$ cat src/rtl/arbitro_rr_param_pkg.sv
// Shared definitions for the round-robin FIFO-to-FIFO arbiter.
// Holds the default channel count and data width, the arbitration mode
// encoding, and a constant-foldable ceil(log2) helper.
package arbitro_rr_param_pkg;

    localparam int NCH_DEFAULT = 4;
    localparam int DW_DEFAULT  = 10;

    typedef enum logic {
        MODE_FIXED = 1'b0,
        MODE_RR    = 1'b1
    } arb_mode_e;

    function automatic int clog2_f(input int value);
        int r;
        r = 0;
        while ((1 << r) < value) r++;
        return r;
    endfunction

endpackage

$ cat src/rtl/arbitro_rr_param_if.sv
// Bus bundle for the arbiter.
//   mode        : 0 fixed priority, 1 round robin
//   empty       : per-source FIFO empty flags
//   data_poped  : per-source show-ahead head words, source i at [i*DW +: DW]
//   alm_full    : per-destination almost-full flags
//   pop / push  : one-hot-or-zero strobes to source / destination FIFOs
//   data_pushed : per-destination data, destination j at [j*DW +: DW]
//   idle        : nothing popped this cycle and no push pending
//   xfer_count  : completed pushes since reset, wrapping
// master = environment side, slave = arbiter side.
interface arbitro_rr_param_if #(
    parameter int NCH = arbitro_rr_param_pkg::NCH_DEFAULT,
    parameter int DW  = arbitro_rr_param_pkg::DW_DEFAULT
);
    logic                mode;
    logic [NCH-1:0]      empty;
    logic [NCH*DW-1:0]   data_poped;
    logic [NCH-1:0]      alm_full;
    logic [NCH-1:0]      pop;
    logic [NCH-1:0]      push;
    logic [NCH*DW-1:0]   data_pushed;
    logic                idle;
    logic [15:0]         xfer_count;

    modport master (
        output mode, empty, data_poped, alm_full,
        input  pop, push, data_pushed, idle, xfer_count
    );

    modport slave (
        input  mode, empty, data_poped, alm_full,
        output pop, push, data_pushed, idle, xfer_count
    );
endinterface

$ cat src/rtl/arbitro_rr_param_rr_priority_sel.sv
// Grant search: returns a one-hot grant for the first set request found
// scanning upward from start (round robin) or from index 0 (fixed
// priority), wrapping modulo NCH.
//   req   : request vector
//   start : first index examined in round-robin mode
//   mode  : arbitration mode
//   grant : one-hot-or-zero result
module rr_priority_sel
    import arbitro_rr_param_pkg::*;
#(
    parameter int NCH = NCH_DEFAULT,
    parameter int LW  = clog2_f(NCH)
) (
    input  logic [NCH-1:0] req,
    input  logic [LW-1:0]  start,
    input  logic           mode,
    output logic [NCH-1:0] grant
);
    logic [LW-1:0] base;
    logic [LW-1:0] idx;
    logic          found;

    // NCH is a power of two, so the LW-bit add wraps modulo NCH for free.
    always_comb begin
        grant = '0;
        found = 1'b0;
        idx   = '0;
        base  = (mode == MODE_RR) ? start : '0;
        for (int i = 0; i < NCH; i++) begin
            idx = base + LW'(i);
            if (!found && req[idx]) begin
                grant[idx] = 1'b1;
                found      = 1'b1;
            end
        end
    end
endmodule

$ cat src/rtl/arbitro_rr_param.sv
// Routes words from NCH show-ahead source FIFOs to NCH destination FIFOs.
// The destination is the top log2(NCH) bits of each word. One source is
// granted per cycle (pop, combinational); the word is registered and
// pushed to its destination on the following cycle.
//   clk : sole clock
//   rst : asynchronous active-low reset
//   bus : arbitro_rr_param_if slave modport
module arbitro_rr_param
    import arbitro_rr_param_pkg::*;
#(
    parameter int NCH = NCH_DEFAULT,
    parameter int DW  = DW_DEFAULT
) (
    input  logic              clk,
    input  logic              rst,
    arbitro_rr_param_if.slave bus
);
    localparam int LW = clog2_f(NCH);

    logic [NCH-1:0] elig;
    logic [NCH-1:0] grant;
    logic [LW-1:0]  grant_idx;
    logic [LW-1:0]  start_idx;
    logic [DW-1:0]  word_sel;

    logic           run_q, run_d;
    logic [LW-1:0]  last_grant_q, last_grant_d;
    logic           push_vld_q, push_vld_d;
    logic [LW-1:0]  push_dest_q, push_dest_d;
    logic [DW-1:0]  push_word_q, push_word_d;
    logic [15:0]    xfer_count_q, xfer_count_d;

    // run_q holds off pops until the first clock edge seen out of reset.
    always_comb begin
        elig = '0;
        for (int i = 0; i < NCH; i++) begin
            if (!bus.empty[i] && !bus.alm_full[bus.data_poped[i*DW + DW - 1 -: LW]])
                elig[i] = run_q;
        end
    end

    assign start_idx = last_grant_q + LW'(1);

    rr_priority_sel #(.NCH(NCH), .LW(LW)) u_sel (
        .req   (elig),
        .start (start_idx),
        .mode  (bus.mode),
        .grant (grant)
    );

    always_comb begin
        grant_idx = '0;
        for (int i = 0; i < NCH; i++) begin
            if (grant[i]) grant_idx = LW'(i);
        end
    end

    assign word_sel = bus.data_poped[grant_idx*DW +: DW];

    always_comb begin
        run_d        = 1'b1;
        last_grant_d = last_grant_q;
        push_vld_d   = |grant;
        push_dest_d  = push_dest_q;
        push_word_d  = push_word_q;
        xfer_count_d = xfer_count_q + {15'd0, push_vld_q};
        if (|grant) begin
            last_grant_d = grant_idx;
            push_word_d  = word_sel;
            push_dest_d  = word_sel[DW-1 -: LW];
        end
    end

    // A pending push always completes: alm_full is only consulted at pop time.
    always_comb begin
        bus.push        = '0;
        bus.data_pushed = '0;
        if (push_vld_q) begin
            bus.push[push_dest_q]                  = 1'b1;
            bus.data_pushed[push_dest_q*DW +: DW]  = push_word_q;
        end
    end

    assign bus.pop        = grant;
    assign bus.idle       = ~(|grant) & ~push_vld_q;
    assign bus.xfer_count = xfer_count_q;

    always_ff @(posedge clk or negedge rst) begin
        if (!rst) begin
            run_q        <= 1'b0;
            last_grant_q <= LW'(NCH - 1);
            push_vld_q   <= 1'b0;
            push_dest_q  <= '0;
            push_word_q  <= '0;
            xfer_count_q <= '0;
        end else begin
            run_q        <= run_d;
            last_grant_q <= last_grant_d;
            push_vld_q   <= push_vld_d;
            push_dest_q  <= push_dest_d;
            push_word_q  <= push_word_d;
            xfer_count_q <= xfer_count_d;
        end
    end
endmodule

$ cat src/flat_wrapper.sv
// flat-port wrapper written by rule: the top's interface ports become plain ports
module arbitro_rr_param_flat import arbitro_rr_param_pkg::*;
#(
    parameter int NCH = NCH_DEFAULT,
    parameter int DW  = DW_DEFAULT
)
  (clk, rst, bus_mode, bus_empty, bus_data_poped, bus_alm_full, bus_pop, bus_push, bus_data_pushed, bus_idle, bus_xfer_count);
  arbitro_rr_param_if #(.NCH(NCH), .DW(DW)) bus_i ();
  input  logic clk;
  input  logic rst;
  input wire logic [$bits(bus_i.mode)-1:0] bus_mode;
  input wire logic [$bits(bus_i.empty)-1:0] bus_empty;
  input wire logic [$bits(bus_i.data_poped)-1:0] bus_data_poped;
  input wire logic [$bits(bus_i.alm_full)-1:0] bus_alm_full;
  output wire logic [$bits(bus_i.pop)-1:0] bus_pop;
  output wire logic [$bits(bus_i.push)-1:0] bus_push;
  output wire logic [$bits(bus_i.data_pushed)-1:0] bus_data_pushed;
  output wire logic [$bits(bus_i.idle)-1:0] bus_idle;
  output wire logic [$bits(bus_i.xfer_count)-1:0] bus_xfer_count;
  assign bus_i.mode = bus_mode;
  assign bus_i.empty = bus_empty;
  assign bus_i.data_poped = bus_data_poped;
  assign bus_i.alm_full = bus_alm_full;
  assign bus_pop = bus_i.pop;
  assign bus_push = bus_i.push;
  assign bus_data_pushed = bus_i.data_pushed;
  assign bus_idle = bus_i.idle;
  assign bus_xfer_count = bus_i.xfer_count;
  arbitro_rr_param #(.NCH(NCH), .DW(DW)) u_core (.clk(clk), .rst(rst), .bus(bus_i));
endmodule
$ cat config.mk
export PLATFORM = ihp-sg13g2
export DESIGN_NAME = arbitro_rr_param_flat
export DESIGN_NICKNAME = d
export VERILOG_FILES = /design/src/rtl/arbitro_rr_param_pkg.sv /design/src/rtl/arbitro_rr_param_if.sv /design/src/rtl/arbitro_rr_param_rr_priority_sel.sv /design/src/rtl/arbitro_rr_param.sv /design/src/flat_wrapper.sv
export SDC_FILE = /design/constraint.sdc
export NUM_CORES = 1
export LEC_CHECK = 0
export ABC_AREA = 1
export BUFFER_PORTS_ARGS = -buffer_cell sg13g2_buf_2
export CAP_MARGIN = 40
export CORE_UTILIZATION = 45
export CTS_CLUSTER_SIZE = 7
export DETAILED_ROUTE_END_ITERATION = 16
export PLACE_DENSITY = 0.79
export SLEW_MARGIN = 20
export SYNTH_ARGS = -nofsm -noshare
export SYNTH_HDL_FRONTEND = slang
export SYNTH_SLANG_ARGS = --single-unit
$ cat constraint.sdc
create_clock -name clk -period 1.5 [get_ports clk]
set_clock_uncertainty 0.05 [all_clocks]
set_input_delay 0.15 -clock clk [delete_from_list [all_inputs] [get_ports clk]]
set_output_delay 0.15 -clock clk [all_outputs]
set_load 0.02 [all_outputs]
-- After elaboration in Yosys (flattened, before gate mapping)
Cells that the tools add are included.
- $add $sub $neg: 6
- multiply operators: 2
- magnitude comparators: 14
- shifts and indexed selects: 3
- mux-type cells: 43
- bitwise gates (word level): 7
- reductions and logical operators: 24
- operators with widths (operator ; count):
    40-bit bitwise AND ; 1
    40-bit two-way mux ; 1
    10-bit by 34-bit variable shift with 40-bit output (first input constant) ; 1
    10-bit by 34-bit indexed part select with 40-bit output ; 1
    40-bit by 7-bit indexed part select with 10-bit output ; 1
    6-bit negator with 34-bit output ; 1
    2-bit by 3-bit < comparator with 1-bit output (second input constant) ; 9
    1-bit two-way mux ; 21
    4-bit two-way mux ; 5
    16-bit by 1-bit adder with 16-bit output ; 1
    1-bit binary-select mux with 2-bit select ; 8
    1-bit logical AND ; 12
    4-bit OR ; 3
    1-bit logical NOT ; 11
    1-bit demux with 2-bit select ; 5
    2-bit by 1-bit greater-or-equal comparator with 1-bit output (second input constant) ; 5
    2-bit by 3-bit multiplier with 5-bit output (second input constant) ; 2
    2-bit two-way mux ; 3
    2-bit by 1-bit adder with 2-bit output (second input constant) ; 2
    2-bit adder (second input constant) ; 2
    4-bit OR reduction ; 1
    1-bit NOT ; 2
    1-bit bitwise AND ; 1
- register bits after elaboration: 32
- bits of input ports: 51
- output and inout port bits: 65
- word-level logic and storage cells: 105

-- Logic depth before layout (Yosys ltp)
- depth after elaboration: 22
- gate-level depth with buffers: 18
- mapped depth without buffers: 17

-- Modules after synthesis
A second synthesis with hierarchy kept.
- cell total of the unflattened synthesis: 303
- area, all modules: 3931.8 µm²
- modules (own cells, without submodules) (module ; instances ; cells an instance ; area each (µm²) ; seq. area each (µm²)):
    arbitro_rr_param ; 1 ; 228 ; 3240.5 ; 1469.7
    rr_priority_sel ; 1 ; 75 ; 691.3 ; 0.0

-- Worst setup path after synthesis
OpenSTA, ideal clock, no wires.
- kind: register to output
- start point: reg u_core.last_grant_q[0]
- end point: out bus_idle
- data arrival time: 1489 ps
- required time: 1300 ps
- path slack: -189 ps
- stages on the path, launching flop included: 15
- buffers on the path: 0
- cell sequence: dfrbpq_1 -> nand2_2 -> inv_4 -> nor2_2 -> a21oi_2 -> inv_2 -> nand3_1 -> nand2_1 -> nand2_2 -> nor2b_2 -> nor2b_2 -> nand3_1 -> nor2_2 -> nand2_2 -> nor2_1
- longest elaborated chain between the ends: 17
- elaborated cells between the ends (all ways): 52
- those cells by class: 4 x add/sub; 8 x order compare; 24 x mux; 5 x bitwise; 11 x reduce/logical
- ends and longest elaborated chain (element ; RTL line ; source):
    from (decl) ; arbitro_rr_param.sv:27 ; logic [LW-1:0] last_grant_q, last_grant_d;
    from (signal assigned) ; arbitro_rr_param.sv:91 ; last_grant_q <= LW'(NCH - 1);
    from (signal assigned) ; arbitro_rr_param.sv:98 ; last_grant_q <= last_grant_d;
    2-bit by 1-bit adder with 2-bit output (*) ; arbitro_rr_param.sv:42 ; assign start_idx = last_grant_q + LW'(1);
    2-bit two-way mux (*) ; arbitro_rr_param_rr_priority_sel.sv:28 ; base = (mode == MODE_RR) ? start : '0;
    parallel branches: the longest is 11 deep, another holds 2-bit by 3-bit < comparator with 1-bit output ; -- ;
    4-bit two-way mux (*) ; arbitro_rr_param_rr_priority_sel.sv:31 ; if (!found && req[idx]) begin
    net bus_pop[0] ; flat_wrapper.sv:15 ; output wire logic [$bits(bus_i.pop)-1:0] bus_pop;
    4-bit OR reduction (*) ; -- ;
    net u_core.push_vld_d ; arbitro_rr_param.sv:28 ; logic push_vld_q, push_vld_d;
    1-bit NOT (*) ; arbitro_rr_param.sv:85 ; assign bus.idle = ~(|grant) & ~push_vld_q;
    1-bit bitwise AND (*) ; arbitro_rr_param.sv:85 ;
    to (decl) ; flat_wrapper.sv:18 ; output wire logic [$bits(bus_i.idle)-1:0] bus_idle;
Mark *: on every way through the listed nets, which the timed path passes. The select of a mux whose other input is x is not followed.

-- Worst setup path after layout
- start point: reg u_core.last_grant_q[0]
- end point: out bus_idle
- longest elaborated chain between the ends: 17
- elaborated cells between the ends (all ways): 52
- those cells by class: 4 x add/sub; 8 x order compare; 24 x mux; 5 x bitwise; 11 x reduce/logical
- ends and longest elaborated chain (element ; RTL line):
    2-bit by 1-bit adder with 2-bit output (*) ; arbitro_rr_param.sv:42
    2-bit two-way mux (*) ; arbitro_rr_param_rr_priority_sel.sv:28
    parallel branches: the longest is 11 deep, another holds 2-bit by 3-bit < comparator with 1-bit output ; --
    4-bit two-way mux (*) ; arbitro_rr_param_rr_priority_sel.sv:31
    4-bit OR reduction (*) ; --
    net u_core.push_vld_d ; arbitro_rr_param.sv:28
    1-bit NOT (*) ; arbitro_rr_param.sv:85
    1-bit bitwise AND (*) ; arbitro_rr_param.sv:85
Marks and branches as above.

==> reports/qor.txt <==
======================================================================================================
Number of nets still failing antenna checks after routing ...............................            0
Initial Util ............................................................................        47.8%
Startpoint of the most critical register-to-register path ............................... u_core.last_grant_q[0]$_DFFE_PN1P_
Clock tree from TritonCTS ...............................................................        built
Critical path data required time ........................................................      1300 ps
Mux share of post-synthesis cell area ...................................................           0%
Hpwl dp .................................................................................      9.12 mm
Final count of hold timing violations ...................................................            0
Area share of the leading cell type in the synthesized netlist ..........................        35.6%
Number of H-tree levels .................................................................            3
Number of primary I/O pins ..............................................................          116
CTS max path bufs .......................................................................            2
Most area-consuming cells after synthesis ............................................... sg13g2_dfrbpq_1 36%, sg13g2_nand2_1 12%, sg13g2_nand3_1 10%
Routed Wire Length ......................................................................      11.8 mm
Share of the synthesized area in compound gates (AO/OA/AOI/OAI) .........................        3.56%
Slew Viols, Final .......................................................................            0
Post-layout power .......................................................................      4.63 mW
Critical-path maximum fanout ............................................................            5
Data arrival time of the worst path .....................................................      1600 ps
Root cell of the clock tree ............................................................. sg13g2_buf_4
Sequential-to-total area share from yosys stat ..........................................        35.6%
Vias in the first global route ..........................................................        2,638
Instance count of the mapped netlist ....................................................          342
Vias after detailed routing .............................................................        2,747
Weighted congestion reported at the end of routability-driven placement .................        0.583
Final instance area .....................................................................     6330 µm²
Primary FF master, synth ................................................................ sg13g2_dfrbpq_1
Actual transition at the worst max-transition pin .......................................       243 ps
DR WL/cell ..............................................................................      21.9 µm
Library cell occupying the most area in the post-synthesis netlist ...................... sg13g2_dfrbpq_1
Clock transition at the register clock pins on the worst setup and hold paths after CTS .        40 ps
Number of buffers inserted by hold repair at cts ........................................            0
Failing checks .......................................................................... negative setup slack
Gr usage total ..........................................................................        9.03%
Critical path type ...................................................................... flip-flop to output port
Area post-placement .....................................................................     5540 µm²
Total of endpoints with negative setup slack in the final report ........................           18
Layout filler cell count ................................................................          386
Most common library cells after synthesis ............................................... 71 x sg13g2_nand2_1, 53 x sg13g2_nor2_1, 47 x sg13g2_nand3_1
NumNets Final ...........................................................................          585
Kind of start point of the critical path ................................................    flip-flop
Die height ..............................................................................       131 µm
Leakage power summed over all cells .....................................................       202 nW
Average instance area after synthesis ...................................................     12.1 µm²
Tcrit/Tclk final ........................................................................         120%
N_taps ..................................................................................            0
Kind of end point of the critical path ..................................................  output port
Antenna violations before repair ........................................................            0
Highest ir drop seen on vdd .............................................................     0.0135 V
Number of buffers created by CTS ........................................................            9
Starting DRT DRC Count ..................................................................          235
Worst-skew pair later-pin latency .......................................................       220 ps
Worst slew margin .......................................................................        90.3%
Post-layout minimum cycle time ..........................................................      1800 ps
Xor/xnor cell area share of the yosys netlist ...........................................        5.63%
Unique cell type count in the Yosys netlist .............................................           24
Ratio of routed vias to standard cells ..................................................         5.11
Number of max-fanout violations in the final report .....................................            0
Global route total overflow .............................................................            0
CP startpoint ........................................................................... u_core.last_grant_q[0]$_DFFE_PN1P_
Clock Sink Count ........................................................................           30
Final worst-path setup slack ............................................................      -297 ps
Die Footprint ...........................................................................   17,100 µm²
Max capacitance violation total .........................................................            0
Area inside the core boundary ...........................................................     8620 µm²
Port buffer count .......................................................................          111
Wire length of the first global-routing pass ............................................      17.5 mm
Number of rows created at floorplan .....................................................           24
Sum of negative setup slack .............................................................     -3400 ps
Pre-Repair DR Iteration Count ...........................................................            4
Unrepaired setup endpoints after global routing .........................................         true
DR DRC count ............................................................................            0
Number of diodes ........................................................................            0
Most frequent cell after synthesis ...................................................... sg13g2_nand2_1
Layout-stage area growth over the synthesis result ......................................        53.4%
Type of the tightest min-delay check .................................................... input port to flip-flop
Largest family of logic cells by synthesized area ....................................... simple AND/OR/NAND/NOR gates
Number of register bits inferred by synthesis ...........................................           30
Cell Pwr Density ........................................................................   732 nW/µm²
Status .................................................................................. finished, violations left
Cell area after synthesis ...............................................................     4120 µm²
Fmax ....................................................................................      557 MHz
Pin count of the biggest net entering global routing ....................................            9
Ratio of cells with drive above 1 in the final layout ...................................        44.4%
Number of synthesis warnings ............................................................            1
DIE WIDTH ...............................................................................       131 µm
Synthesized-area fraction occupied by and/or/nand/nor cells .............................        46.1%
Hold path startpoint .................................................................... bus_data_poped[11]
======================================================================================================
-- what timing repair did --
action	CTS	global route
resized for setup	51	27
setup buffers	19	18
setup endpoints to repair	18	21
pin swaps	29	15
gates cloned	0	0
-- worst paths after layout --
check	end	cells past startpoint	slack, ps
max	bus_idle	14	-300
min	u_core.push_word_q[1]$_DFFE_PN0P_	3	70
max reg2reg	u_core.push_word_q[4]$_DFFE_PN0P_	18	-240
min reg2reg	u_core.bus.xfer_count[15]$_DFF_PN0_	1	230
max in group asynchronous	u_core.push_word_q[8]$_DFFE_PN0P_	2	980
min in group asynchronous	u_core.bus.xfer_count[1]$_DFF_PN0_	1	110
-- cell type report --
type	count	area [µm²]	share of cell area (%)
clock buffer	13	160	2.52
inverter	39	254	4.02
multi-input combinational	257	2480	39.2
clock inverter	2	10.9	0.172
tie	5	36.3	0.574
timing repair buffer	192	1910	30.1
sequential	30	1480	23.4
-- layer usage --
metal	vias to the layer above	part of all wire, %	GRT usage [%]	routed length (µm)
Metal4	0	3.3	0	394
Metal1	1462	-	-	-
Metal5	-	0	0	0
Metal3	73	42	13.4	5000
Metal2	1212	54	24.1	6390
-- report_power, final --
part,switching [mW],internal (mW),total (mW)
Combinational,1.35,1.23,2.57
Clock,0.208,0.253,0.461
Sequential,0.125,1.47,1.60
Total,1.68,2.95,4.63
-- critical path: stages (launching register included) --
cell             delay [ps]
sg13g2_dfrbpq_2         190
sg13g2_nand2_2           90
sg13g2_buf_1            100
sg13g2_nand3_1           60
sg13g2_nand2_2           80
sg13g2_nand2_2           60
sg13g2_nand2_2           80
sg13g2_buf_1             90
sg13g2_nand2_1           40
sg13g2_nor2b_2          110
sg13g2_nand3_1          120
sg13g2_nor2_2           100
sg13g2_nand2_2           80
sg13g2_nor2_2            80
sg13g2_buf_8             90
-- placed cells by master, fill, tap and decap left out --
master and instances:
sg13g2_buf_2 116, sg13g2_xnor2_1 8, sg13g2_nor2b_1 6, sg13g2_buf_1 61
sg13g2_nor2b_2 16, sg13g2_buf_4 10, sg13g2_o21ai_1 1, sg13g2_buf_8 18
sg13g2_nor3_1 2, sg13g2_inv_1 32, sg13g2_inv_8 1, sg13g2_tiehi 1
sg13g2_inv_4 4, sg13g2_nor2_2 12, sg13g2_nor3_2 2, sg13g2_nand2_2 45
sg13g2_a21oi_2 6, sg13g2_xor2_1 8, sg13g2_dfrbpq_1 25, sg13g2_nand2_1 37
sg13g2_nand2b_1 11, sg13g2_nand3_1 47, sg13g2_dfrbpq_2 5, sg13g2_a21oi_1 8
sg13g2_tielo 4, sg13g2_inv_2 4, sg13g2_nor2_1 46, sg13g2_nand4_1 2
-- metrics by stage --
| stage | setup WS (ps) | hold WS (ps) | util [%] | std cells |
|---|---|---|---|---|
| after floorplan | -122 | 197 | - | 345 |
| after global placement | -142 | 220 | 64.3 | 495 |
| after detailed placement | -224 | 228 | 64.3 | 495 |
| after CTS | -208 | 65.7 | 70.7 | 525 |
| after global routing | -431 | 63.6 | 73.4 | 538 |
| final | -297 | 73.5 | 73.4 | 538 |
-- logic make-up (layout without fill, tap and decap cells) --
kind of cell,Yosys count,count (layout)
buffers and inverters,53,246
other,2,5
XOR/XNOR,16,16
AND/OR/NAND/NOR,226,226
AO/OA/AOI/OAI,15,15
flip-flops,30,30
-- registers in the layout, summed over array words and instances, names as in the netlist --
register and count:
u_core.push_dest_q 1, u_core.bus.xfer_count 16, u_core.last_grant_q 2, u_core.push_word_q 9, u_core.push_vld_q 1, u_core.run_q 1
Note: power is estimated with default switching activity, not from simulation.
